[config.mk]
export PLATFORM = ihp-sg13g2
export DESIGN_NAME = hebbian_weight_writer
export DESIGN_NICKNAME = d
export VERILOG_FILES = /design/src/rtl/hebbian_weight_writer.sv
export SDC_FILE = /design/constraint.sdc
export NUM_CORES = 1
export LEC_CHECK = 0
export BUFFER_PORTS_ARGS = -buffer_cell sg13g2_buf_4
export CAP_MARGIN = 15
export CORE_AREA = 20 20 194 197
export DETAILED_ROUTE_END_ITERATION = 16
export DIE_AREA = 0 0 214 217
export GPL_TIMING_DRIVEN = 0
export HOLD_SLACK_MARGIN = 0.08
export PLACE_DENSITY_LB_ADDON = 0.1
export SLEW_MARGIN = 40
export SYNTH_ARGS = -nofsm -noshare
export SYNTH_HDL_FRONTEND = slang
export SYNTH_SLANG_ARGS = --single-unit
[constraint.sdc]
create_clock -name clk -period 2.1 [get_ports clk]
set_clock_uncertainty 0.1 [all_clocks]
set_input_delay 0.315 -clock clk [delete_from_list [all_inputs] [get_ports clk]]
set_output_delay 0.315 -clock clk [all_outputs]
set_load 0.02 [all_outputs]
[src/rtl/hebbian_weight_writer.sv]
// Hebbian trainer: collects bipolar patterns from a serial bit stream, then streams
// the zero-diagonal outer-product weight matrix out row-major as Q(DATA_W-FRAC_W).FRAC_W words.
module hebbian_weight_writer #(
    parameter int NEURONS      = 25,
    parameter int MAX_PATTERNS = 4,
    parameter int DATA_W       = 16,
    parameter int FRAC_W       = 8,
    parameter int ADDR_W       = 10,
    localparam int CNT_W       = $clog2(MAX_PATTERNS + 1)
) (
    input  logic              clk,
    input  logic              rst,
    input  logic              clear,
    input  logic              pat_bit,
    input  logic              pat_valid,
    output logic              pat_ready,
    input  logic              train_start,
    output logic [ADDR_W-1:0] w_addr,
    output logic [DATA_W-1:0] w_data,
    output logic              w_we,
    input  logic              w_ready,
    output logic              busy,
    output logic              done,
    output logic [CNT_W-1:0]  pat_count
);

    localparam int ELEM_W    = $clog2(NEURONS);
    localparam int IDX_W     = (MAX_PATTERNS > 1) ? $clog2(MAX_PATTERNS) : 1;
    localparam int LAST_ADDR = NEURONS * NEURONS - 1;
    localparam logic signed [DATA_W-1:0] ONE = 1;

    typedef enum logic {LOAD, GEN} state_t;

    state_t              state;
    state_t              state_next;
    logic                start_gen;
    logic                finish_gen;
    logic                accept_bit;
    logic                advance;
    logic [ELEM_W-1:0]   elem;
    logic [ELEM_W-1:0]   row;
    logic [ELEM_W-1:0]   col;
    logic [ELEM_W-1:0]   next_row;
    logic [ELEM_W-1:0]   next_col;
    logic signed [DATA_W-1:0] acc;
    logic [DATA_W-1:0]   next_weight;
    logic [NEURONS-1:0]  store [MAX_PATTERNS];

    always_ff @(posedge clk or negedge rst) begin
        if (!rst) state <= LOAD;
        else      state <= state_next;
    end

    always_comb begin
        state_next = state;
        start_gen  = 1'b0;
        finish_gen = 1'b0;
        case (state)
            LOAD: if (train_start) begin
                state_next = GEN;
                start_gen  = 1'b1;
            end
            GEN: if (w_ready && w_addr == ADDR_W'(LAST_ADDR)) begin
                state_next = LOAD;
                finish_gen = 1'b1;
            end
            default: state_next = LOAD;
        endcase
    end

    assign w_we       = (state == GEN);
    assign busy       = (state == GEN);
    assign pat_ready  = (state == LOAD) && (pat_count < CNT_W'(MAX_PATTERNS));
    // train_start and clear take precedence over a bit offered in the same cycle
    assign accept_bit = pat_valid && pat_ready && !train_start && !clear;
    assign advance    = (state == GEN) && w_ready && !finish_gen;

    always_comb begin
        next_row = row;
        next_col = col;
        if (start_gen) begin
            next_row = '0;
            next_col = '0;
        end else if (col == ELEM_W'(NEURONS - 1)) begin
            next_row = row + ELEM_W'(1);
            next_col = '0;
        end else begin
            next_col = col + ELEM_W'(1);
        end
    end

    // Agreement between the two elements contributes +1, disagreement -1.
    always_comb begin
        acc = '0;
        for (int p = 0; p < MAX_PATTERNS; p++) begin
            if (CNT_W'(p) < pat_count)
                acc = (store[p][next_row] == store[p][next_col]) ? acc + ONE : acc - ONE;
        end
        next_weight = (next_row == next_col) ? '0 : DATA_W'(acc <<< FRAC_W);
    end

    always_ff @(posedge clk or negedge rst) begin
        if (!rst) begin
            elem      <= '0;
            pat_count <= '0;
            row       <= '0;
            col       <= '0;
            w_addr    <= '0;
            w_data    <= '0;
            done      <= 1'b0;
            for (int p = 0; p < MAX_PATTERNS; p++) store[p] <= '0;
        end else begin
            done <= finish_gen;
            if (state == LOAD) begin
                if (clear) begin
                    pat_count <= '0;
                    elem      <= '0;
                end else if (train_start) begin
                    elem <= '0;
                end else if (accept_bit) begin
                    store[pat_count[IDX_W-1:0]][elem] <= pat_bit;
                    if (elem == ELEM_W'(NEURONS - 1)) begin
                        elem      <= '0;
                        pat_count <= pat_count + CNT_W'(1);
                    end else begin
                        elem <= elem + ELEM_W'(1);
                    end
                end
            end
            if (start_gen || advance) begin
                row    <= next_row;
                col    <= next_col;
                w_data <= next_weight;
                w_addr <= start_gen ? '0 : w_addr + ADDR_W'(1);
            end else if (finish_gen) begin
                row    <= '0;
                col    <= '0;
                w_addr <= '0;
                w_data <= '0;
            end
        end
    end

endmodule

# Word-level counts from Yosys, hierarchy flattened

Index checks and enable logic that the tools add are counted.

Bits in registers: 146
Input bits: 7

Bitwise operators: 4
Equal/unequal tests: 9
Mux-type cells: 56
Add/subtract/negate cells: 11
Reduce and logical (&&, ||, !) cells: 20
Magnitude comparators: 11

Operators with widths:

| kind                    | count |
|---|---|
| $bwmux W100             | 1 |
| $mux W8                 | 8 |
| $mux W5                 | 11 |
| $demux W25 S2           | 1 |
| $mux W16                | 3 |
| $bmux W1 S5             | 8 |
| $mux W10                | 3 |
| $mux W25                | 1 |
| $add A8 B2 Y8 const B   | 3 |
| $sub A8 B2 Y8 const B   | 3 |
| $lt A5 B6 Y1 const B    | 3 |
| $add A5 B1 Y5 const B   | 3 |
| $mux W1                 | 14 |
| $mux W3                 | 4 |
| $add A10 B1 Y10 const B | 1 |
| $eq A10 B10 Y1 const B  | 1 |
| $eq A5 B5 Y1 const B    | 2 |
| $logic_and A1 B1 Y1     | 9 |
| $reduce_and A4 Y1       | 2 |
| $lt A1 B3 Y1 const A    | 2 |
| $lt A2 B3 Y1 const A    | 2 |
| $reduce_bool A2 Y1      | 3 |
| $demux W1 S5            | 1 |
| $eq A5 B5 Y1            | 1 |
| other kinds (14)        | 21 |

# Longest topological paths before layout

Gate-level depths: netlist of run 1.

Depth in word-level cells: 19
Mapped depth: 16
Gate-level depth less buffers: 12

# Worst setup path before layout of run 1

No wires, ideal clock.

Path type: reg2reg
Start: register col[1]
End: register w_data[10]
Cell stages (with the launch flop): 17
Data arrival time: 2.018 ns
Required time: 1.881 ns
Path slack: -0.137 ns
Cell sequence: dfrbpq_1 -> buf_16 -> or3_1 -> buf_2 -> buf_8 -> nor4_2 -> nor2_1 -> buf_4 -> mux2_1 -> mux4_1 -> nor2_1 -> nor4_1 -> xor2_1 -> nand2_2 -> o21ai_1 -> nand4_1 -> a21o_1

Cells in the longest elaborated chain, start to end: 19

Ends and longest elaborated chain:

| item                                           | line   | RTL |
|---|---|---|
| start: declaration                             | 42     | `logic [ELEM_W-1:0] col;` |
| start signal: assignment                       | 132    | `col <= next_col;` |
| $add A5 B1 Y5 or $eq A5 B5 Y1 (tied branches)  | 88, 84 |  |
| $mux W5                                        | 84     | `end else if (col == ELEM_W'(NEURONS - 1)) begin` |
| $mux W5                                        | 81     | `if (start_gen) begin` |
| $bmux W1 S5                                    | 97     | `acc = (store[p][next_row] == store[p][next_col]) ? acc + ONE : acc - ONE;` |
| $mux W1 (not written as such)                  | 97     |  |
| $eq A1 B1 Y1                                   | 97     |  |
| $mux W8                                        | 97     |  |
| $mux W8                                        | 96     | `if (CNT_W'(p) < pat_count)` |
| (+3 left out)                                  | --     |  |
| $sub A8 B2 Y8 or $add A8 B2 Y8 (tied branches) | 97     |  |
| $mux W8                                        | 97     |  |
| $mux W8                                        | 96     |  |
| $sub A8 B2 Y8 or $add A8 B2 Y8 (tied branches) | 97     |  |
| $mux W8                                        | 97     |  |
| $mux W8                                        | 96     |  |
| $mux W16 (*)                                   | 99     | `next_weight = (next_row == next_col) ? '0 : DATA_W'(acc <<< FRAC_W);` |
| $mux W16 (*)                                   | 130    | `if (start_gen \|\| advance) begin` |
| end signal: assignment                         | 133    | `w_data <= next_weight;` |
| end: declaration                               | 19     | `output logic [DATA_W-1:0] w_data,` |

Every way passes the cells marked *; elsewhere a longest branch is shown, timed or not. The select of a mux whose other input is x is not followed.
A chain may end at the register's enable or synchronous reset.

# Worst setup path after layout of run 1

Start: register col[0]
End: register w_data[10]

Same word-level chain as after synthesis.

==> out/qor.yml, run 1 <==
die:
  dieArea_um2: 46400
  core-area_um2: 30200
  num_tap_cells: 0
  rows: 46
  die_h_um: 217
  start_util_pct: 55.0
  num_io_pins: 40
  die_w_um: 214
timing:
  fmax_mhz: 397
  rsz0062_at_grt: "true"
  slew_violations: 0
  tightest_slew_ns: 0.601
  fin_crit_ns: 2.52
  drv_fanout: 1
  timing.final.ws_setup_ns: -0.419
  tns_ns: -1.19
  max_slew_margin_pct: 76.0
  whs_ns: 0.191
  fin_crit_sh_pct: 120
  final_hold_viol_count: 0
  setup_viol: 3
logic_synthesis:
  syn_inst: 1005
  synth.yosys.warnings: 1
  ys_ff_latch: 134
  syn_area_per_cell_um2: 16.5
  seq_area_frac_synth_pct: 39.5
  synth_top_area_cell: "dfrbpq_1"
  synth.most_common_cell: "nand2_1"
  syn_area_um2: 16600
  yosysTopAreaCellShare_pct: 39.5
  yosys-top-cells-count: "nand2_1, dfrbpq_1, mux2_1, buf_1, o21ai_1"
  synth_cell_type_count: 38
  synth_ff_type: "dfrbpq_1"
  synth.area.top_cells: "dfrbpq_1, mux2_1, nand2_1"
drt:
  ant_nets: 0
  avgViaCountPerCell: 7.14
  dr_wl_metal4_um: 3510
  drt_iter0_markers: 734
  num_vias: 8942
  avgRoutedWirePerCell_um: 35.7
  metal3RoutedLength_um: 19900
  drc: 0
  wl_metal2_um: 21100
  top_layer_used: "Metal5"
  firstDrtPassIters: 4
  wirelength_um: 44800
run_status:
  outcome: "complete, but fails checks"
  violations: "max-fanout violations, negative setup slack"
hold_path:
  holdCritPathClass: "flop to flop"
  min_path_cells: 2
  worstHoldEndpoint: "w_data[9]"
  hp-start: "w_data[9]"
finish:
  drive_above_1_share_pct: 17.3
  stdcell_area_um2: 20700
  area_growth_pct: 24.5
  nFillCells: 1422
  diodes: 0
  nets: 1256
power_and_ir_drop:
  fin_total_pwr_uw: 9540
  power_frac_clock_pct: 33.9
  powerDensity_nw_per_um2: 461
  p_sw_share_pct: 22.8
  sequentialPowerShare_pct: 38.5
  cell_internal_pwr_uw: 7360
  pwr-share-comb_pct: 27.5
  power.switching_uw: 2180
  ir_worst_vdd_v: 0.0148
  p_leak_uw: 0.754
global_routing:
  grt.overflow.total: 0
  grt_pass1_vias: 8675
  grt.total_usage_pct: 12.7
  grt_max_degree: 17
  antenna_found_initial: 0
  grt_pass1_wl_um: 65700
clock_tree:
  clock_tree.root_cell: "buf_8"
  cts_tree: "built"
  clk_pin_slew_ns: 0.02
  numCtsBuffers: 49
  htree_levels: 5
  cts_num_sinks: 134
  clk_latency_ns: 0.38
  cts_max_path_buffers: 3
placed_design:
  port_buffers: 30
  placed_area_um2: 17800
  gp_congestion: 0.562
  hpwl_um: 34200
critical_path:
  r2r_slack_ns: -0.42
  critPathKind: "flop to flop"
  crit_path_end_kind: "flop"
  crit_required_ns: 2.26
  arrival_ns: 2.68
  crit_fanout: 8
  reg2reg_from: "col[0]"
  r2r.worst_path.cells: 18
  worst_setup_path_start_kind: "flop"
  r2r-end: "w_data[10]"
flow_run:
  drv_cap: 0
## critical path, cell delays in order, from the launching register on
cell and delay [ns]:
dfrbpq_2 0.19, buf_8 0.08, buf_16 0.07, nand2_2 0.06, xnor2_1 0.18, nand2_2 0.11, buf_8 0.11, buf_8 0.08
buf_8 0.10, a22oi_1 0.10, a21oi_1 0.09, mux4_1 0.21, a221oi_1 0.18, xor2_1 0.24, nand2_2 0.13, buf_1 0.10
nand3b_1 0.05, nand4_1 0.10, a21o_1 0.12
## routing by layer
metal / vias up / track usage, %
Metal1: 4165 / -
Metal2: 4258 / 30.1
Metal3: 492 / 20.6
Metal4: 27 / 1.14
Metal5: - / 0.113
## registers in the layout, summed over array words and instances, names as in the netlist
signal,flops
busy,1
col,5
done,1
elem,5
pat_count,3
row,5
store,100
w_addr,10
w_data,4
## worst max-delay path by stage
stage          cells past startpoint   startpoint    endpoint
4_1_cts                           16       col[2]  w_data[10]
3_5_place_dp                      19  train_start  w_data[14]
3_3_place_gp                      14  train_start   w_data[9]
6_report                          18       col[0]  w_data[10]
2_1_floorplan                     15       col[0]  w_data[10]
5_1_grt                           18       col[3]  w_data[10]
## power by group through the flow
stage          clock network (µW)  logic, µW  registers, µW
5_1_grt                      3380       2730           3680
6_report                     3240       2630           3680
3_3_place_gp                    0       2000           3700
2_1_floorplan                   0       1510           3710
3_5_place_dp                    0       2110           3700
4_1_cts                      3230       2410           3680
## final cells by class
class / count / area [µm²] / share of cell area (%)
Multi-Input combinational cell: 735 / 8960 / 43.3
Sequential cell: 134 / 6570 / 31.8
Timing Repair Buffer: 192 / 2220 / 10.8
Inverter: 26 / 147 / 0.710
Clock inverter: 6 / 32.7 / 0.158
Tie cell: 8 / 58.1 / 0.281
Buffer: 103 / 1190 / 5.76
Clock buffer: 49 / 1500 / 7.27
## kinds of logic after synthesis
logic type                share of synthesized area, %
AOI/OAI and AO/OA                                 10.5
xor gates and xnor gates                          1.75
buffers and inverters                             7.25
DFF                                               39.5
muxes                                             19.9
other                                           0.0437
and+or+nand+nor                                   21.0
## through the flow
stage | util, % | cells | setup WS (ns)
after global placement | 56.9 | 1042 | -0.610
after CTS | 67.1 | 1227 | -0.372
final | 68.5 | 1253 | -0.419
after global routing | 68.5 | 1253 | -0.541
after detailed placement | 59.0 | 1128 | -1.10
after floorplan | - | 1012 | -0.00469
## cell usage in the layout, fill, tap and decap left out, types with 2 or more instances in the layout
master	Yosys	layout
nor3_1	23	19
o21ai_1	64	64
a22oi_1	18	18
buf_2	21	34
or2_1	11	10
nor2b_1	27	27
buf_8	7	65
a21oi_1	39	36
mux4_1	27	27
nor2_2	2	7
a21oi_2	0	3
nand2_1	142	139
and2_1	18	18
buf_16	1	23
or3_1	2	2
dfrbpq_2	0	5
nand3b_1	8	8
mux2_1	126	126
xnor2_1	9	9
a21o_1	11	10
nand2_2	5	8
a221oi_1	33	33
dlygate4sd3_1	0	2
nand2b_1	23	23
buf_1	69	164
nor3_2	2	6
inv_1	25	31
and3_1	14	14
or4_1	6	6
buf_4	11	56
tielo	1	8
dfrbpq_1	134	129
nor4_2	3	6
and4_1	7	7
nor2_1	63	58
nand4_1	9	9
nand3_1	21	21
nor4_1	10	7
xor2_1	11	11
## what timing repair did
action / in CTS / in global routing
pin swaps: 41 / 46
setup buffers: 47 / 28
resized for setup: 104 / 36
setup endpoints to repair: 89 / 57
cloned: 0 / 0
hold endpoints to repair: 4 / 0
hold buffers: 2 / 0
No activity file was read; power rests on OpenSTA's default activity.
==> run 2: changes to the inputs <==
--- a/config.mk
+++ b/config.mk
@@ -7,9 +7,10 @@
 export LEC_CHECK = 0
 export BUFFER_PORTS_ARGS = -buffer_cell sg13g2_buf_4
 export CAP_MARGIN = 15
-export CORE_AREA = 20 20 194 197
+export CORE_AREA = 20 20 192 195
+export CTS_BUF_LIST = sg13g2_buf_2
 export DETAILED_ROUTE_END_ITERATION = 16
-export DIE_AREA = 0 0 214 217
+export DIE_AREA = 0 0 212 215
 export GPL_TIMING_DRIVEN = 0
 export HOLD_SLACK_MARGIN = 0.08
 export PLACE_DENSITY_LB_ADDON = 0.1
==> out/qor.yml, run 2 (synthesis results as in run 1) <==
timing:
  timing.final.ws_setup_ns: -0.467
  rsz0062_at_grt: "true"
  fin_crit_ns: 2.57
  fin_crit_sh_pct: 122
  setup_viol: 3
  tightest_slew_ns: 0.677
  drv_fanout: 1
  fmax_mhz: 389
  slew_violations: 0
  whs_ns: 0.136
  final_hold_viol_count: 0
  max_slew_margin_pct: 73.0
die:
  num_io_pins: 40
  num_tap_cells: 0
  rows: 45
  start_util_pct: 56.9
  core-area_um2: 29200
  dieArea_um2: 45600
  die_w_um: 212
  die_h_um: 215
drt:
  ant_nets: 0
  firstDrtPassIters: 5
  wirelength_um: 44100
  avgRoutedWirePerCell_um: 35.1
  num_vias: 8883
  drt_iter0_markers: 775
  drc: 0
  avgViaCountPerCell: 7.08
finish:
  stdcell_area_um2: 19600
  diodes: 0
  final_common_cell: "buf_1"
  nets: 1256
  top_register: "store"
  final_util_pct: 66.9
  largestRegisters: "store: 100 flops, w_addr: 10 flops"
  largest_register_ff_count: 100
  nFillCells: 1451
  drive_above_1_share_pct: 17.1
  layout_common_cells: "buf_1, nand2_1, dfrbpq_1, mux2_1, buf_2"
  area_growth_pct: 17.7
placed_design:
  gp_congestion: 0.576
  hpwl_um: 34000
  port_buffers: 30
  placed_area_um2: 17800
run_status:
  violations: "max-fanout violations, negative setup slack"
  outcome: "complete, but fails checks"
clock_tree:
  cts_max_path_buffers: 3
  clk_pin_slew_ns: 0.08
  numCtsBuffers: 49
  clock_tree.root_cell: "buf_2"
  cts_num_sinks: 134
  htree_levels: 5
  cts_tree: "built"
  clk_latency_ns: 0.46
global_routing:
  grt_pass1_wl_um: 64400
  antenna_found_initial: 0
  grt_pass1_vias: 8518
  grt.overflow.total: 0
  grt_util_metal2_pct: 30.9
  grt_busiest_layer: "Metal2"
  grt_use_metal3_pct: 20.7
  metal4_usage_pct: 0.802
  grt_max_degree: 17
  grt.total_usage_pct: 12.8
critical_path:
  critPathKind: "flop to flop"
  crit_fanout: 6
  crit_required_ns: 2.31
  worst_setup_path_start_kind: "flop"
  arrival_ns: 2.78
  crit_path_end_kind: "flop"
power_and_ir_drop:
  powerDensity_nw_per_um2: 375
  p_leak_uw: 0.723
  fin_total_pwr_uw: 7350
  ir_worst_vdd_v: 0.0108
flow_run:
  drv_cap: 0
hold_path:
  holdCritPathClass: "input pin to flop"
run 2: layout make-up:
type | instances | area, µm² | area share [%]
inverter | 26 | 149 | 0.761
clock buffer | 50 | 454 | 2.32
sequential | 134 | 6580 | 33.6
tie | 8 | 58.1 | 0.297
buffer | 103 | 1140 | 5.85
multi-input combinational | 735 | 8950 | 45.8
clock inverter | 6 | 32.7 | 0.167
timing repair buffer | 192 | 2200 | 11.2
run 2: critical path, cell delays in order, from the launching register on:
cell and delay (ns):
dfrbpq_2 0.22, buf_8 0.08, buf_16 0.06, nand4_1 0.17, nor4_2 0.20, buf_1 0.12, nor2_2 0.05, buf_8 0.08
buf_8 0.08, buf_16 0.08, mux4_1 0.11, a221oi_1 0.27, nor4_2 0.12, xor2_1 0.17, nand2_2 0.12, buf_2 0.10
xor2_1 0.11, xnor2_1 0.10, o21ai_1 0.09
run 2: stage by stage:
step,setup TNS [ns],instances,worst slack (ns)
after floorplan,-0.00816,1012,-0.00469
after global placement,-14.35,1042,-0.619
final,-1.30,1254,-0.467
after global routing,-1.62,1254,-0.555
after CTS,-1.03,1233,-0.352
after detailed placement,-16.87,1128,-1.05
run 2: final timing paths:
kind	startpoint	end	slack (ns)	cells after the start
max	row[1]	w_data[9]	-0.47	18
min	pat_bit	store[49]	0.14	3
max reg2reg	row[1]	w_data[9]	-0.47	18
min reg2reg	w_data[9]	w_data[9]	0.20	2
max in group asynchronous	rst	store[89]	0.85	5
min in group asynchronous	rst	store[4]	0.25	3
run 2: metal layers:
layer	vias up	wire length [µm]
Metal5	-	171
Metal4	24	3860
Metal3	501	20100
Metal2	4203	20000
Metal1	4155	-
run 2: timing repair:
action,CTS,global route
gates resized for setup,103,27
hold endpoints to repair,6,1
setup endpoints to repair,73,36
setup buffers,52,23
pin swaps,42,25
hold buffers,2,1
run 2: report_power, final:
group          internal [µW]  total (µW)  switching [µW]
Sequential              3580        3650            69.8
Combinational           1430        2540            1120
Clock                    476        1150             675
Total                   5480        7350            1860
==> run 3: changes to the inputs <==
--- a/config.mk
+++ b/config.mk
@@ -14,6 +14,7 @@
 export GPL_TIMING_DRIVEN = 0
 export HOLD_SLACK_MARGIN = 0.08
 export PLACE_DENSITY_LB_ADDON = 0.1
+export SETUP_SLACK_MARGIN = 0.1
 export SLEW_MARGIN = 40
 export SYNTH_ARGS = -nofsm -noshare
 export SYNTH_HDL_FRONTEND = slang
==> out/qor.yml, run 3 (synthesis results as in run 1) <==
timing:
  max_slew_margin_pct: 76.6
  final_hold_viol_count: 0
  setup_viol: 3
  fmax_mhz: 389
  drv_fanout: 1
  tightest_slew_ns: 0.587
  timing.final.ws_setup_ns: -0.469
  rsz0062_at_grt: "true"
  tns_ns: -1.36
  slew_violations: 0
  fin_crit_ns: 2.57
  fin_crit_sh_pct: 122
die:
  num_tap_cells: 0
  rows: 45
  die_h_um: 215
  num_io_pins: 40
  start_util_pct: 56.9
  dieArea_um2: 45600
  core-area_um2: 29200
  die_w_um: 212
finish:
  largest_register_ff_count: 100
  layout_common_cells: "buf_1, nand2_1, dfrbpq_1, mux2_1, buf_2"
  diodes: 0
  area_growth_pct: 17.4
  largestRegisters: "store: 100 flops, w_addr: 10 flops"
  final_util_pct: 66.8
  final_common_cell: "buf_1"
  layout.cells.non_filler: 1253
  top_register: "store"
  drive_above_1_share_pct: 17.2
  nets: 1255
clock_tree:
  clk_pin_slew_ns: 0.08
  clock_tree.root_cell: "buf_2"
  clk_latency_ns: 0.45
  numCtsBuffers: 49
  cts_tree: "built"
  cts_max_path_buffers: 3
  cts_num_sinks: 134
  htree_levels: 5
global_routing:
  grt_pass1_vias: 8525
  grt.total_usage_pct: 12.8
  antenna_found_initial: 0
  grt.overflow.total: 0
  grt_max_degree: 17
  grt_pass1_wl_um: 64300
critical_path:
  worst_setup_path_start_kind: "flop"
  crit_path_end_kind: "flop"
  arrival_ns: 2.80
  crit_required_ns: 2.33
  critPathKind: "flop to flop"
  crit_fanout: 8
drt:
  avgRoutedWirePerCell_um: 35.2
  num_vias: 8856
  avgViaCountPerCell: 7.07
  drt_iter0_markers: 852
  drc: 0
  ant_nets: 0
  wirelength_um: 44100
  firstDrtPassIters: 4
placed_design:
  gp_congestion: 0.576
  port_buffers: 30
  place_inst: 1128
  hpwl_um: 34000
power_and_ir_drop:
  cell_internal_pwr_uw: 5530
  pwr-share-comb_pct: 35.2
  sequentialPowerShare_pct: 49.3
  power_frac_clock_pct: 15.6
  power.switching_uw: 1870
  powerDensity_nw_per_um2: 379
  p_leak_uw: 0.724
  p_sw_share_pct: 25.2
  ir_worst_vdd_v: 0.0122
run_status:
  outcome: "complete, but fails checks"
  violations: "max-fanout violations, negative setup slack"
hold_path:
  holdCritPathClass: "input pin to flop"
flow_run:
  drv_cap: 0
==> run 3: through the flow <==
stage / setup WS (ns) / power (µW) / instance area [µm²] / hold WS [ns]
after floorplan: -0.00469 / 5220 / 16800 / 0.196
after global placement: -0.619 / 5690 / 17200 / 0.180
after detailed placement: -1.05 / 5810 / 17800 / 0.182
after CTS: -0.395 / 7220 / 19200 / 0.0900
after global routing: -0.595 / 7610 / 19500 / 0.0948
final: -0.469 / 7400 / 19500 / 0.145
==> run 3: path summary, 6_finish.rpt <==
check                          start         end  slack, ns  depth (start not counted)
min in group asynchronous        rst    store[4]       0.24                          3
hold reg to reg            w_data[9]   w_data[9]       0.20                          2
setup / recovery              col[3]  w_data[10]      -0.47                         17
hold / removal               pat_bit   store[49]       0.15                          3
setup reg to reg              col[3]  w_data[10]      -0.47                         17
max in group asynchronous        rst   store[52]       0.86                          5
==> run 3: layer usage <==
layer   global-route usage [%]  wire [µm]
Metal5                  0.0458        144
Metal4                   0.614       3710
Metal3                    20.7      20200
Metal2                    31.2      20100
==> run 3: area by class of cell <==
class | count | area (µm²)
Fill cell | 1452 | 9710
Multi-Input combinational cell | 735 | 8950
Sequential cell | 134 | 6580
Timing Repair Buffer | 185 | 2040
Buffer | 109 | 1250
Clock buffer | 50 | 454
Inverter | 26 | 147
Tie cell | 8 | 58.1
Clock inverter | 6 | 32.7
==> run 3: critical path, cell delays in order, from the launching register on <==
cell	delay (ns)
dfrbpq_2	0.22
buf_8	0.08
buf_8	0.08
nand4_1	0.15
buf_1	0.11
nor4_2	0.16
nor2_1	0.11
buf_8	0.10
buf_1	0.15
mux2_1	0.17
mux2_1	0.10
a22oi_1	0.10
a22oi_1	0.11
xor2_1	0.20
nand2_2	0.11
o21ai_1	0.14
nand4_1	0.13
a21o_1	0.13
==> run 3: timing repair <==
action	in CTS	in global routing
resized for setup	99	26
hold endpoints to repair	6	1
hold buffers	2	1
pin swaps	42	26
endpoints found under the setup margin	100	67
setup buffers	45	21
==> run 3: power groups by stage <==
| stage | clock, µW | combinational (µW) | sequential (µW) |
|---|---|---|---|
| final | 1150 | 2600 | 3640 |
| after detailed placement | 0 | 2110 | 3700 |
| after global routing | 1270 | 2700 | 3650 |
| after CTS | 1140 | 2440 | 3640 |
| after global placement | 0 | 1990 | 3700 |
| after floorplan | 0 | 1510 | 3710 |
